<file path="src/rtl/vend_txn_controller_if.sv">
// Purchase-path bus between the coin/keypad front end and vend_txn_controller.
// The master side drives coins, selections, inventory/price vectors and change_ack.
interface vend_txn_controller_if;
  logic        coin_valid;
  logic [3:0]  coin_value;
  logic        select_valid;
  logic [2:0]  select_type;
  logic [3:0]  select_qty;
  logic        cancel;
  logic [19:0] all_number;
  logic [19:0] all_price;
  logic        change_ack;
  logic [7:0]  credit;
  logic [11:0] saved_money;
  logic [19:0] update_all_number;
  logic        vend_valid;
  logic [2:0]  vend_type;
  logic [3:0]  vend_qty;
  logic        change_valid;
  logic [7:0]  change_amount;
  logic        error;
  logic [1:0]  err_code;
  logic [2:0]  state;

  modport master (
    output coin_valid, coin_value, select_valid, select_type, select_qty, cancel,
           all_number, all_price, change_ack,
    input  credit, saved_money, update_all_number, vend_valid, vend_type, vend_qty,
           change_valid, change_amount, error, err_code, state
  );

  modport slave (
    input  coin_valid, coin_value, select_valid, select_type, select_qty, cancel,
           all_number, all_price, change_ack,
    output credit, saved_money, update_all_number, vend_valid, vend_type, vend_qty,
           change_valid, change_amount, error, err_code, state
  );
endinterface

</file>
<file path="src/rtl/vend_txn_controller.sv">
// Multi-cycle, cancellable vending purchase sequencer: credit -> check -> vend -> change.
// Optional CREDIT idle-timeout refund enabled by defining VEND_TIMEOUT_EN.
module vend_txn_controller #(
  parameter int unsigned TIMEOUT_CYCLES = 1000
) (
  input logic clk,
  input logic reset,
  vend_txn_controller_if.slave bus
);

  // Handshake: change_valid rises with change_amount and both hold until the
  // edge on which change_ack is sampled high; vend_valid and error are
  // single-cycle pulses with no back-pressure.
  typedef enum logic [2:0] {
    IDLE   = 3'd0,
    CREDIT = 3'd1,
    CHECK  = 3'd2,
    VEND   = 3'd3,
    CHANGE = 3'd4
  } state_t;

  state_t      state_q;
  logic [7:0]  credit_q;
  logic [11:0] saved_q;
  logic [2:0]  type_q;
  logic [3:0]  qty_q;
  logic [7:0]  cost_q;
  logic        vend_valid_q;
  logic        change_valid_q;
  logic [7:0]  change_amount_q;
  logic        error_q;
  logic [1:0]  err_code_q;

  logic [3:0]  price_sel;
  logic [3:0]  stock_sel;
  logic        type_ok;
  logic [7:0]  cost;
  logic [8:0]  coin_sum;
  logic [12:0] saved_sum;
  logic [19:0] upd_number;

  always_comb begin
    price_sel = 4'd0;
    stock_sel = 4'd0;
    type_ok   = 1'b0;
    for (int k = 1; k <= 5; k++) begin
      if (type_q == 3'(k)) begin
        price_sel = bus.all_price[4*k-4 +: 4];
        stock_sel = bus.all_number[4*k-4 +: 4];
        type_ok   = 1'b1;
      end
    end
  end

  assign cost      = {4'd0, qty_q} * {4'd0, price_sel};
  assign coin_sum  = {1'b0, credit_q} + {5'd0, bus.coin_value};
  assign saved_sum = {1'b0, saved_q} + {5'd0, cost_q};

  // Only the latched product's field changes, and only during the VEND cycle.
  always_comb begin
    upd_number = bus.all_number;
    if (state_q == VEND) begin
      for (int k = 1; k <= 5; k++) begin
        if (type_q == 3'(k)) upd_number[4*k-4 +: 4] = stock_sel - qty_q;
      end
    end
  end

`ifdef VEND_TIMEOUT_EN
  logic [15:0] idle_cnt;
  logic        timeout_hit;
  assign timeout_hit = (idle_cnt == 16'(TIMEOUT_CYCLES - 1));
`else
  logic [31:0] unused_timeout;
  assign unused_timeout = TIMEOUT_CYCLES;
`endif

  always_ff @(posedge clk or posedge reset) begin
    if (reset) begin
      state_q         <= IDLE;
      credit_q        <= 8'd0;
      saved_q         <= 12'd0;
      type_q          <= 3'd0;
      qty_q           <= 4'd0;
      cost_q          <= 8'd0;
      vend_valid_q    <= 1'b0;
      change_valid_q  <= 1'b0;
      change_amount_q <= 8'd0;
      error_q         <= 1'b0;
      err_code_q      <= 2'd0;
`ifdef VEND_TIMEOUT_EN
      idle_cnt        <= 16'd0;
`endif
    end else begin
      error_q      <= 1'b0;
      vend_valid_q <= 1'b0;
`ifdef VEND_TIMEOUT_EN
      idle_cnt     <= 16'd0;
`endif
      case (state_q)
        IDLE: begin
          if (bus.coin_valid) begin
            credit_q <= coin_sum[7:0];
            state_q  <= CREDIT;
          end
        end
        CREDIT: begin
          if (bus.select_valid) begin
            type_q  <= bus.select_type;
            qty_q   <= bus.select_qty;
            state_q <= CHECK;
            if (bus.coin_valid) begin
              error_q    <= 1'b1;
              err_code_q <= 2'd3;
            end
          end else if (bus.cancel) begin
            state_q         <= CHANGE;
            change_valid_q  <= 1'b1;
            change_amount_q <= credit_q;
            if (bus.coin_valid) begin
              error_q    <= 1'b1;
              err_code_q <= 2'd3;
            end
          end else if (bus.coin_valid) begin
            if (coin_sum[8]) begin
              error_q    <= 1'b1;
              err_code_q <= 2'd3;
            end else begin
              credit_q <= coin_sum[7:0];
            end
`ifdef VEND_TIMEOUT_EN
          end else if (timeout_hit) begin
            state_q         <= CHANGE;
            change_valid_q  <= 1'b1;
            change_amount_q <= credit_q;
          end else begin
            idle_cnt <= idle_cnt + 16'd1;
`endif
          end
        end
        CHECK: begin
          cost_q <= cost;
          if (!type_ok || qty_q == 4'd0 || stock_sel < qty_q) begin
            error_q    <= 1'b1;
            err_code_q <= 2'd1;
            state_q    <= CREDIT;
          end else if (cost > credit_q) begin
            error_q    <= 1'b1;
            err_code_q <= 2'd2;
            state_q    <= CREDIT;
          end else begin
            vend_valid_q <= 1'b1;
            state_q      <= VEND;
          end
        end
        VEND: begin
          credit_q <= credit_q - cost_q;
          saved_q  <= saved_sum[12] ? 12'hFFF : saved_sum[11:0];
          if (credit_q != cost_q) begin
            state_q         <= CHANGE;
            change_valid_q  <= 1'b1;
            change_amount_q <= credit_q - cost_q;
          end else begin
            state_q <= IDLE;
          end
        end
        CHANGE: begin
          if (bus.coin_valid) begin
            error_q    <= 1'b1;
            err_code_q <= 2'd3;
          end
          if (bus.change_ack) begin
            credit_q       <= 8'd0;
            change_valid_q <= 1'b0;
            state_q        <= IDLE;
          end
        end
        default: state_q <= IDLE;
      endcase
    end
  end

  assign bus.credit            = credit_q;
  assign bus.saved_money       = saved_q;
  assign bus.update_all_number = upd_number;
  assign bus.vend_valid        = vend_valid_q;
  assign bus.vend_type         = type_q;
  assign bus.vend_qty          = qty_q;
  assign bus.change_valid      = change_valid_q;
  assign bus.change_amount     = change_amount_q;
  assign bus.error             = error_q;
  assign bus.err_code          = err_code_q;
  assign bus.state             = state_q;

endmodule
</file>
<file path="src/flat_wrapper.sv">
// flat-port wrapper written by rule: the top's interface ports become plain ports
module vend_txn_controller_flat 
#(
  parameter int unsigned TIMEOUT_CYCLES = 1000
)
  (clk, reset, bus_coin_valid, bus_coin_value, bus_select_valid, bus_select_type, bus_select_qty, bus_cancel, bus_all_number, bus_all_price, bus_change_ack, bus_credit, bus_saved_money, bus_update_all_number, bus_vend_valid, bus_vend_type, bus_vend_qty, bus_change_valid, bus_change_amount, bus_error, bus_err_code, bus_state);
  vend_txn_controller_if bus_i ();
  input logic clk;
  input logic reset;
  input wire logic [$bits(bus_i.coin_valid)-1:0] bus_coin_valid;
  input wire logic [$bits(bus_i.coin_value)-1:0] bus_coin_value;
  input wire logic [$bits(bus_i.select_valid)-1:0] bus_select_valid;
  input wire logic [$bits(bus_i.select_type)-1:0] bus_select_type;
  input wire logic [$bits(bus_i.select_qty)-1:0] bus_select_qty;
  input wire logic [$bits(bus_i.cancel)-1:0] bus_cancel;
  input wire logic [$bits(bus_i.all_number)-1:0] bus_all_number;
  input wire logic [$bits(bus_i.all_price)-1:0] bus_all_price;
  input wire logic [$bits(bus_i.change_ack)-1:0] bus_change_ack;
  output wire logic [$bits(bus_i.credit)-1:0] bus_credit;
  output wire logic [$bits(bus_i.saved_money)-1:0] bus_saved_money;
  output wire logic [$bits(bus_i.update_all_number)-1:0] bus_update_all_number;
  output wire logic [$bits(bus_i.vend_valid)-1:0] bus_vend_valid;
  output wire logic [$bits(bus_i.vend_type)-1:0] bus_vend_type;
  output wire logic [$bits(bus_i.vend_qty)-1:0] bus_vend_qty;
  output wire logic [$bits(bus_i.change_valid)-1:0] bus_change_valid;
  output wire logic [$bits(bus_i.change_amount)-1:0] bus_change_amount;
  output wire logic [$bits(bus_i.error)-1:0] bus_error;
  output wire logic [$bits(bus_i.err_code)-1:0] bus_err_code;
  output wire logic [$bits(bus_i.state)-1:0] bus_state;
  assign bus_i.coin_valid = bus_coin_valid;
  assign bus_i.coin_value = bus_coin_value;
  assign bus_i.select_valid = bus_select_valid;
  assign bus_i.select_type = bus_select_type;
  assign bus_i.select_qty = bus_select_qty;
  assign bus_i.cancel = bus_cancel;
  assign bus_i.all_number = bus_all_number;
  assign bus_i.all_price = bus_all_price;
  assign bus_i.change_ack = bus_change_ack;
  assign bus_credit = bus_i.credit;
  assign bus_saved_money = bus_i.saved_money;
  assign bus_update_all_number = bus_i.update_all_number;
  assign bus_vend_valid = bus_i.vend_valid;
  assign bus_vend_type = bus_i.vend_type;
  assign bus_vend_qty = bus_i.vend_qty;
  assign bus_change_valid = bus_i.change_valid;
  assign bus_change_amount = bus_i.change_amount;
  assign bus_error = bus_i.error;
  assign bus_err_code = bus_i.err_code;
  assign bus_state = bus_i.state;
  vend_txn_controller #(.TIMEOUT_CYCLES(TIMEOUT_CYCLES)) u_core (.clk(clk), .reset(reset), .bus(bus_i));
endmodule
</file>
<file path="config.mk">
export PLATFORM = asap7
export DESIGN_NAME = vend_txn_controller_flat
export DESIGN_NICKNAME = d
export VERILOG_FILES = /design/src/rtl/vend_txn_controller_if.sv /design/src/rtl/vend_txn_controller.sv /design/src/flat_wrapper.sv
export SDC_FILE = /design/constraint.sdc
export NUM_CORES = 1
export LEC_CHECK = 0
export BUFFER_PORTS_ARGS = -buffer_cell BUFx2_ASAP7_75t_R
export CORE_MARGIN = 1
export CORE_UTILIZATION = 55
export CORNER = BC
export CTS_CLUSTER_DIAMETER = 20
export DETAILED_ROUTE_END_ITERATION = 7
export GPL_TIMING_DRIVEN = 1
export PLACE_DENSITY = 0.91
export SYNTH_ARGS = -nofsm -noshare
export SYNTH_HDL_FRONTEND = slang
export SYNTH_SLANG_ARGS = --single-unit
</file>
<file path="constraint.sdc">
# times in ps, capacitances in fF
create_clock -name clk -period 1105 [get_ports clk]
set_input_delay 55.25 -clock clk [delete_from_list [all_inputs] [get_ports clk]]
set_output_delay 55.25 -clock clk [all_outputs]
set_load 5 [all_outputs]
</file>
==> impl_metrics.toml, run 1 <==
[logic_synthesis]
synth_cell_types = 47
ys_async_sr_fraction_pct = 100
yosys_warnings = 1
syn_avg_cell_area_um2 = 0.126
netlist_area_um2 = 65.0
ys_seq_elements = 51
synthCells = 516
ys_seq_area_share_pct = 29.8
synth-main-ff-cell = "DFFASRHQNx1"

[pwr]
p_sw_mw = 0.372
ir_drop_uv = 3750
power_frac_comb_pct = 72.2
power.share.clock_pct = 5.5
p_int_mw = 0.394
p_sw_share_pct = 48.6
p_per_area_nw_per_um2 = 10000
p_seq_share_pct = 22.3
p_leak_nw = 42.5

[global_route]
grt_pass1_wl_mm = 2.34
grt_max_degree = 52
grt_pass1_vias = 5134
track_usage_pct = 10.7
grt_overflow_total = 0

[final_layout]
final_util_pct = 67.2
multi_input_area_um2 = 39.0
mostFrequentLayoutCell = "BUFx2"
seq_area_um2 = 19.3
final_nets = 739
fillers = 578
drive_gt1_share_pct = 38.7
final_cell_mix = "BUFx2, INVx1, AO21x1, DFFASRHQNx1, TIEHIx1"
syn2layout_area_growth_pct = 17.7
diodes = 0
layout.cells.non_filler = 742

[die]
ios = 120
dieArea_um2 = 166
coreArea_um2 = 114
die_y_um = 12.9
fp-row-count = 39
initial_core_util_pct = 57.1
die_x_um = 12.9

[clock_network]
cts_hold_buf = 0
clk_latency_ps = 45
htree_num_levels = 2
ctsRootBufferMaster = "BUFx4"
cts_buffers = 5
clock_sink_count = 51
cts_tree = "built"
cts_buffer_depth = 2
cts.clk_slew.worst_paths_ps = 21
cts-resized-gates = 0
post-cts-setup-buffers = 0

[placement]
gp_congestion = 0.607
portBuffers = 119
dp.cells = 734
dpl.hpwl_mm = 1.18

[detailed_routing]
route.detailed.drc = 0
routedWlPerCell_um = 1.98
drt-total-wl_mm = 1.47
vias = 5396
drtPass1Iterations = 4
drt_iter0_drc = 141
antenna_left = 0
via_per_inst = 7.27

[worst_hold_path]
whs_endpoint = "u_core.bus.vend_type[2]$_DFFE_PP0P_"
hold_start = "bus_select_type[2]"
hp-class = "input port to register"
holdPathStages = 2

[sta]
setup_viol = 0
tightest_slew_ps = 227
max_freq_mhz = 1660
finalCritPeriodShare_pct = 54.4
hold_viol_final = 0
drv_slew = 0
fin_skew_ps = 4.27
period_minus_slack_ps = 601
rsz0062_at_grt = "no"
max-slew-margin-rel_pct = 29.0
tns_ps = 0

[critical_path]
reg2reg_slack_ps = 504
critPathLaunchType = "register"
cp.required_ps = 1138
worstPathArrival_ps = 634
reg2regPathDepth = 22
critPathCaptureType = "register"
reg2reg_from = "u_core.bus.vend_type[2]$_DFFE_PP0P_"
worstSetupPathType = "register to register"
reg2reg_to = "u_core.bus.err_code[1]$_DFFE_PP0P_"
crit_start = "u_core.bus.vend_type[2]$_DFFE_PP0P_"
crit_fanout = 17

[job]
cap_viol_max_count = 0

[outcome]
status = "finished, final reports clean"
[sequential cells by signal, indices dropped and copies added, names as in the netlist, 2 cells and up]
register and count:
u_core.bus.vend_type 3, u_core.bus.saved_money 12, u_core.bus.err_code 2, u_core.bus.change_amount 8, u_core.bus.credit 8, u_core.cost_q 8, u_core.bus.vend_qty 4, u_core.bus.state 3
[critical path, stage by stage, from the launching register on]
cell	delay, ps
DFFASRHQNx1	87
INVx8	18
AND3x1	38
AO32x1	28
AOI221x1	23
OR2x2	29
XOR2x2	25
XNOR2x2	26
FAx1	40
FAx1	29
FAx1	19
INVx1	13
FAx1	14
INVx1	14
FAx1	31
INVx1	14
OA222x2	27
OA21x2	16
OA21x2	16
AO221x1	22
MAJx2	20
OR2x6	18
OA21x2	16
[worst max-delay path by stage]
stage	cells past startpoint	slack (ps)	end
after floorplan	24	550	u_core.bus.err_code[1]$_DFFE_PP0P_
after global placement	22	520	u_core.bus.err_code[1]$_DFFE_PP0P_
after detailed placement	22	509	u_core.bus.err_code[1]$_DFFE_PP0P_
after CTS	22	506	u_core.bus.error$_DFF_PP0_
after global routing	22	484	u_core.bus.err_code[1]$_DFFE_PP0P_
final	22	504	u_core.bus.err_code[1]$_DFFE_PP0P_
[cells in the mapped netlist (2+ instances only)]
cell          n  area share, %
AOI22x1       4           0.90
DFFASRHQNx1  51             30
XOR2x2       12            3.0
BUFx2        20            2.2
OR3x1        13            1.8
XNOR2x2      13            3.2
AND2x2       25            3.4
AO221x1       9            2.0
NAND2x1      27            3.6
AND3x1       29            3.9
OAI21x1       3           0.54
BUFx6f        4           0.90
OR2x2         9            1.2
AND4x2        4           0.72
NOR2x1       22            3.0
AND4x1        3           0.47
OA21x2       28            4.4
AO22x1        4           0.81
OR5x1         2           0.36
MAJx2        15            3.0
OR3x4         2           0.40
INVx2         3           0.27
AOI21x1      15            2.7
BUFx3         3           0.40
AO32x1       14            2.5
FAx1         19            6.0
OR4x1         3           0.47
OA211x2      10            1.8
INVx1        79            5.3
AO21x1       54            7.3
[power groups by stage]
stage          Clock (mW)  Sequential (mW)  Combinational [mW]
2_1_floorplan           0            0.149               0.515
3_3_place_gp            0            0.171               0.541
3_5_place_dp            0            0.172               0.549
4_1_cts            0.0427            0.170               0.551
5_1_grt            0.0446            0.174               0.573
6_report           0.0424            0.171               0.553
[kinds of logic after synthesis]
kind of cell | synth area share, %
simple gates | 20.4
other cells | 0.0673
flops | 29.8
fa+ha+maj | 9.00
xor+xnor | 6.17
buf+inv | 10.1
compound gates | 24.5
[through the flow]
stage / setup WS [ps] / hold WS [ps] / power, mW / instance area (µm²)
floorplan: 550 / 37.5 / 0.664 / 67.1
global placement: 520 / 39.0 / 0.712 / 75.5
detailed placement: 509 / 39.4 / 0.722 / 75.5
CTS: 506 / 22.8 / 0.764 / 76.4
global route: 484 / 21.7 / 0.791 / 76.4
finish: 504 / 22.9 / 0.766 / 76.4
[per-layer routing]
metal / global-route usage (%) / vias up / wire length, µm
M5: 3.54 / 0 / 83
M7: 0 / - / 0
M2: 22.9 / 2865 / 453
M4: 2.27 / 108 / 168
M1: - / 1949 / -
M6: 0 / 0 / 0
M3: 23.3 / 474 / 764
[cell type report]
| class | instances | share of cell area (%) |
|---|---|---|
| Clock buffer | 7 | 1.13 |
| Clock inverter | 1 | 0.114 |
| Inverter | 84 | 5.06 |
| Multi-Input combinational cell | 350 | 51.0 |
| Sequential cell | 51 | 25.3 |
| Tap cell | 78 | 2.98 |
| Tie cell | 51 | 2.92 |
| Timing Repair Buffer | 120 | 11.5 |
(Power assumes the default switching activity.)
==> inputs of run 2 (changes only) <==
ABC_AREA = 1   (was unset)
PLACE_DENSITY = 0.9   (was 0.91)
clock period = 580 ps   (was 1105 ps; I/O delays follow)
==> run 2 against run 1 <==
  * Clock skew is 0.16 ps lower
  * Routed wire length up 9.2%
  * Fmax rose by 9.2%
  * First-iteration DRC count down 21%
  * Synthesized cell count is 18% higher
  * Sequential share of layout area decreased by 2.4 points
  * Register-to-register slack worse by 470 ps
  * Total power up 85%
  * Sequential power grew 65%
  * Critical path type unchanged
  * Largest cell class unchanged
  * Largest power group unchanged
==> impl_metrics.toml, run 2 <==
[detailed_routing]
routedWlPerCell_um = 1.88
drt_iter0_drc = 111
vias = 5906
route.detailed.drc = 0
drt-total-wl_mm = 1.60
drtPass1Iterations = 4
via_per_inst = 6.92
antenna_left = 0

[placement]
gp_congestion = 0.599
dpl.hpwl_mm = 1.35
portBuffers = 119

[global_route]
grt_pass1_wl_mm = 2.63
grt_max_degree = 52
grt_overflow_total = 0
grt_pass1_vias = 5683
track_usage_pct = 11.1

[logic_synthesis]
netlist_area_um2 = 71.3
ys_async_sr_fraction_pct = 100
synthCells = 607
ys_seq_area_share_pct = 27.1
yosys_warnings = 1
synth-main-ff-cell = "DFFASRHQNx1"
ys_seq_elements = 51
synth_cell_types = 41
synth_area_leaders = "DFFASRHQNx1, AO21x1, NOR2x1, NAND2x1, INVx1"
syn_avg_cell_area_um2 = 0.117
synth_common_cells = "INVx1, AO21x1, NOR2x1, NAND2x1, DFFASRHQNx1"
synth_top_area_cell = "DFFASRHQNx1"
yosys.cell_count.top_type = "INVx1"
yosysTopAreaCellShare_pct = 27.1

[pwr]
p_leak_nw = 45.9
finalPower_mw = 1.42
p_seq_share_pct = 19.9
p_sw_mw = 0.761
p_sw_share_pct = 53.8
p_int_mw = 0.655
p_per_area_nw_per_um2 = 16800
power.share.clock_pct = 5.5
power_frac_comb_pct = 74.6
ir_drop_uv = 4970

[final_layout]
syn2layout_area_growth_pct = 18.2
largest_reg_flops = 12
final_cell_mix = "BUFx2, INVx1, AO21x1, NOR2x1, NAND2x1"
final_nets = 846
fillers = 662
mostFrequentLayoutCell = "BUFx2"
drive_gt1_share_pct = 26.8
diodes = 0

[critical_path]
worstPathArrival_ps = 583
path_buf_inv = 3
worstSetupPathType = "register to register"
cp_cell_sequence = "INVx2, AND3x1, AOI221x1, AND3x1, NOR2x1, XOR2x2, XOR2x2, FAx1, FAx1, FAx1, INVx1, FAx1, INVx1, FAx1, NOR2x1, AO21x1, AOI21x1, OAI21x1, OAI21x1, NAND2x1, NAND2x1"
critPathLaunchType = "register"
max_stage_delay_ps = 66
slowest_stage = "DFFASRHQNx1"
path_common_cell = "FAx1"
critPathTopFamily = "adder cells"
crit_fanout = 8
critPathCaptureType = "register"
cp.required_ps = 612

[die]
initial_core_util_pct = 56.8
ios = 120
fp-row-count = 41
dieArea_um2 = 179
coreArea_um2 = 126
die_x_um = 13.4
die_y_um = 13.4

[sta]
tns_ps = 0
setup_viol = 0
max_freq_mhz = 1810
finalCritPeriodShare_pct = 95.0
drv_slew = 0
hold_viol_final = 0
max-slew-margin-rel_pct = 58.3
tightest_slew_ps = 134
rsz0062_at_grt = "no"
fin_skew_ps = 4.12
period_minus_slack_ps = 551

[clock_network]
cts-resized-gates = 0
cts.clk_slew.worst_paths_ps = 22
clock_sink_count = 51
cts_buffer_depth = 2
htree_num_levels = 2
cts_buffers = 5
ctsRootBufferMaster = "BUFx4"
cts_tree = "built"
clk_latency_ps = 46

[outcome]
status = "finished, final reports clean"

[job]
cap_viol_max_count = 0

[worst_hold_path]
hp-class = "input port to register"
[run 2: cell types whose count changed after synthesis, sizes merged, moves of 14 or more]
cell	delta
INV	+34
OR3	-15
MAJ	-14
NAND2	+39
OA21	-16
AO21	+21
NOR2	+53
OAI21	+21
[run 2: power by group through the flow]
| stage | combinational [mW] | clock, mW | sequential (mW) |
|---|---|---|---|
| floorplan | 0.945 | 0 | 0.261 |
| global placement | 1.02 | 0 | 0.288 |
| detailed placement | 1.04 | 0 | 0.291 |
| CTS | 1.04 | 0.0781 | 0.287 |
| global route | 1.10 | 0.0822 | 0.287 |
| finish | 1.06 | 0.0774 | 0.282 |
[run 2: path summary, 6_finish.rpt]
path	end	from	cells past startpoint	slack, ps
max	u_core.bus.err_code[0]$_DFFE_PP0P_	u_core.bus.vend_type[1]$_DFFE_PP0P_	21	29
max reg2reg	u_core.bus.err_code[0]$_DFFE_PP0P_	u_core.bus.vend_type[1]$_DFFE_PP0P_	21	29
min	u_core.bus.error$_DFF_PP0_	bus_coin_valid	3	2
min reg2reg	u_core.bus.saved_money[7]$_DFFE_PP0P_	u_core.bus.saved_money[7]$_DFFE_PP0P_	1	40
min in group asynchronous	u_core.bus.saved_money[4]$_DFFE_PP0P_	reset	3	13
max in group asynchronous	u_core.bus.err_code[1]$_DFFE_PP0P_	reset	3	531
[run 2: cells by family (layout without fill, tap and decap cells)]
| group | Yosys count | in the layout | synth area share [%] |
|---|---|---|---|
| buf+inv | 138 | 252 | 10.1 |
| fa+ha+maj | 20 | 20 | 5.62 |
| flops | 51 | 51 | 27.1 |
| other cells | 1 | 51 | 0.0614 |
| xor+xnor | 21 | 21 | 4.72 |
| simple gates | 219 | 219 | 29.2 |
| compound gates | 157 | 157 | 23.2 |
[run 2: repair_timing]
item,CTS,global route
setup endpoints to repair,0,2
hold endpoints to repair,0,1
hold buffers,0,1
setup buffers,0,2
[run 2: final cells by class]
class | count | area, µm² | area share [%]
Timing Repair Buffer | 126 | 9.33 | 11.1
Tap cell | 82 | 2.39 | 2.84
Clock inverter | 2 | 0.190 | 0.225
Multi-Input combinational cell | 417 | 44.7 | 53.1
Clock buffer | 6 | 0.685 | 0.813
Tie cell | 51 | 2.23 | 2.65
Inverter | 118 | 5.39 | 6.40
Sequential cell | 51 | 19.3 | 22.9
[run 2: worst register-to-register path: cells and delay by family (launching register included)]
| kind | cells | stage delay, ps |
|---|---|---|
| xor+xnor | 2 | 54 |
| compound gates | 5 | 87 |
| flops | 1 | 66 |
| buf+inv | 3 | 51 |
| fa+ha+maj | 5 | 159 |
| simple gates | 6 | 121 |
[run 2: metrics by stage]
stage	util, %	hold WS (ps)	cell area (µm²)	cells	setup slack, ps
floorplan	-	36.4	73.5	657	60.0
global placement	66.2	39.9	83.1	842	40.7
detailed placement	66.2	40.3	83.1	842	25.7
CTS	66.9	0.272	84.0	850	22.4
global route	67.1	0.520	84.3	853	6.85
finish	67.1	2.16	84.3	853	29.0
[run 2: metal layers]
| metal | track usage (%) | wire length, µm | part of all wire, % |
|---|---|---|---|
| M4 | 3.12 | 206 | 13 |
| M3 | 23.2 | 824 | 51 |
| M7 | 0 | 0 | 0 |
| M5 | 3.33 | 72 | 4.5 |
| M6 | 0 | 0 | 0 |
| M2 | 24.3 | 501 | 31 |
==> inputs of run 3 (changes only) <==
PLACE_DENSITY = unset   (was 0.9)
PLACE_DENSITY_LB_ADDON = 0.15   (was unset)
==> run 3 against run 2 <==
  * Sequential share of layout area fell by 0.079 points
  * Sequential power increased by 2%
  * Largest cell class unchanged
  * Critical path type unchanged
  * Hold slack lost 0.69 ps
  * Critical endpoint is now u_core.bus.err_code[1]$_DFFE_PP0P_
==> impl_metrics.toml, run 3 (same netlist as run 2, synthesis figures left out) <==
[clock_network]
ctsRootBufferMaster = "BUFx4"
cts.clk_slew.worst_paths_ps = 24
cts_tree = "built"
cts-resized-gates = 0
htree_num_levels = 2
cts_buffer_depth = 2
cts_buffers = 5
clock_sink_count = 51
clk_latency_ps = 47

[critical_path]
worstSetupPathType = "register to register"
critPathCaptureType = "register"
worstPathArrival_ps = 586
crit_fanout = 6
cp.required_ps = 615
critPathLaunchType = "register"

[die]
coreArea_um2 = 126
die_y_um = 13.4
ios = 120
dieArea_um2 = 179
initial_core_util_pct = 56.8
fp-row-count = 41
die_x_um = 13.4

[pwr]
p_per_area_nw_per_um2 = 16800
ir_drop_uv = 4870
p_leak_nw = 46.1

[placement]
dp.cells = 843
dpl.hpwl_mm = 1.34
place_area_um2 = 83.2
gp_congestion = 0.588
portBuffers = 119

[final_layout]
drive_gt1_share_pct = 27.2
largest_reg_flops = 12
mostFrequentLayoutCell = "BUFx2"
layout.cells.non_filler = 857
diodes = 0
final_util_pct = 67.4
final_nets = 851
final_cell_mix = "BUFx2, INVx1, AO21x1, NOR2x1, NAND2x1"
design_area_um2 = 84.5
syn2layout_area_growth_pct = 18.6

[sta]
setup_viol = 0
tns_ps = 0
max_freq_mhz = 1820
finalCritPeriodShare_pct = 94.9
tightest_slew_ps = 129
timing.hold.ws_ps = 1.48
hold_viol_final = 0
fin_skew_ps = 4.35
period_minus_slack_ps = 551
drv_slew = 0
max-slew-margin-rel_pct = 59.6
rsz0062_at_grt = "no"

[detailed_routing]
drt-total-wl_mm = 1.62
route.detailed.drc = 0
routedWlPerCell_um = 1.89
dr_wl_m3_um = 819
route.m4.wl_um = 204
drt_iter0_drc = 110
vias = 5873
drtPass1Iterations = 4
via_per_inst = 6.85
drt-m2-wl_um = 538
antenna_left = 0

[worst_hold_path]
hp-class = "input port to register"

[global_route]
grt_pass1_wl_mm = 2.64
grt_pass1_vias = 5640
track_usage_pct = 11.3
grt_overflow_total = 0
grt_max_degree = 52

[job]
cap_viol_max_count = 0

[outcome]
status = "finished, final reports clean"
[run 3: cell types whose count changed in the layout (fill, tap and decap cells not counted), sizes merged]
| cell | before | now |
|---|---|---|
| BUF | 132 | 137 |
| INV | 120 | 119 |
[run 3: per-layer routing]
metal  vias to the layer above  global-route usage, %  part of all wire [%]
M1                        2189                      -                     -
M2                        3175                   24.9                    33
M3                         437                   23.4                    50
M4                          72                   3.63                    13
M5                           0                   3.03                   3.7
M6                           0                      0                     0
M7                           -                      0                     0
[run 3: final timing paths]
| path | from | to | slack [ps] | depth (start not counted) |
|---|---|---|---|---|
| hold / removal | bus_select_qty[3] | u_core.bus.vend_qty[3]$_DFFE_PP0P_ | 1 | 3 |
| hold reg to reg | u_core.bus.saved_money[7]$_DFFE_PP0P_ | u_core.bus.saved_money[7]$_DFFE_PP0P_ | 40 | 1 |
| setup reg to reg | u_core.bus.vend_type[1]$_DFFE_PP0P_ | u_core.bus.err_code[1]$_DFFE_PP0P_ | 29 | 22 |
| max in group asynchronous | reset | u_core.bus.state[0]$_DFFE_PP0P_ | 534 | 3 |
| min in group asynchronous | reset | u_core.bus.saved_money[9]$_DFFE_PP0P_ | 12 | 3 |
| setup / recovery | u_core.bus.vend_type[1]$_DFFE_PP0P_ | u_core.bus.err_code[1]$_DFFE_PP0P_ | 29 | 22 |
[run 3: area by class of cell]
type / instances / area [µm²]
clock buffer: 6 / 0.744
clock inverter: 1 / 0.102
fill: 738 / 41.0
inverter: 118 / 5.39
multi-input combinational: 417 / 44.7
sequential: 51 / 19.3
tap: 82 / 2.39
tie: 51 / 2.23
timing repair buffer: 131 / 9.65
[run 3: critical path, cell delays in order, from the launching register on]
cell,delay (ps)
DFFASRHQNx1,67
INVx2,19
NAND3x1,21
INVx1,28
NAND2x1,13
AND3x1,32
NOR2x1,13
XOR2x2,29
XOR2x2,26
FAx1,40
FAx1,28
FAx1,19
INVx1,13
FAx1,14
INVx1,14
FAx1,56
NOR2x1,17
AO21x1,23
AOI21x1,12
OAI21x1,14
OAI21x1,15
NAND2x1,11
NAND2x1,9
[run 3: stage by stage]
step | power (mW) | worst slack (ps)
global route | 1.47 | 7.98
floorplan | 1.21 | 60.0
CTS | 1.41 | 21.6
detailed placement | 1.34 | 25.0
global placement | 1.32 | 38.3
finish | 1.42 | 29.3
[run 3: what timing repair did]
| item | in CTS | in global routing |
|---|---|---|
| hold endpoints to repair | 0 | 5 |
| endpoints found under the setup margin | 0 | 2 |
| hold buffers | 0 | 5 |
| setup buffers | 0 | 2 |
[run 3: power by group]
part / total [mW] / switching [mW] / internal [mW]
clock network: 0.0793 / 0.0454 / 0.0339
logic: 1.05 / 0.627 / 0.423
registers: 0.289 / 0.0879 / 0.201
total: 1.42 / 0.760 / 0.658
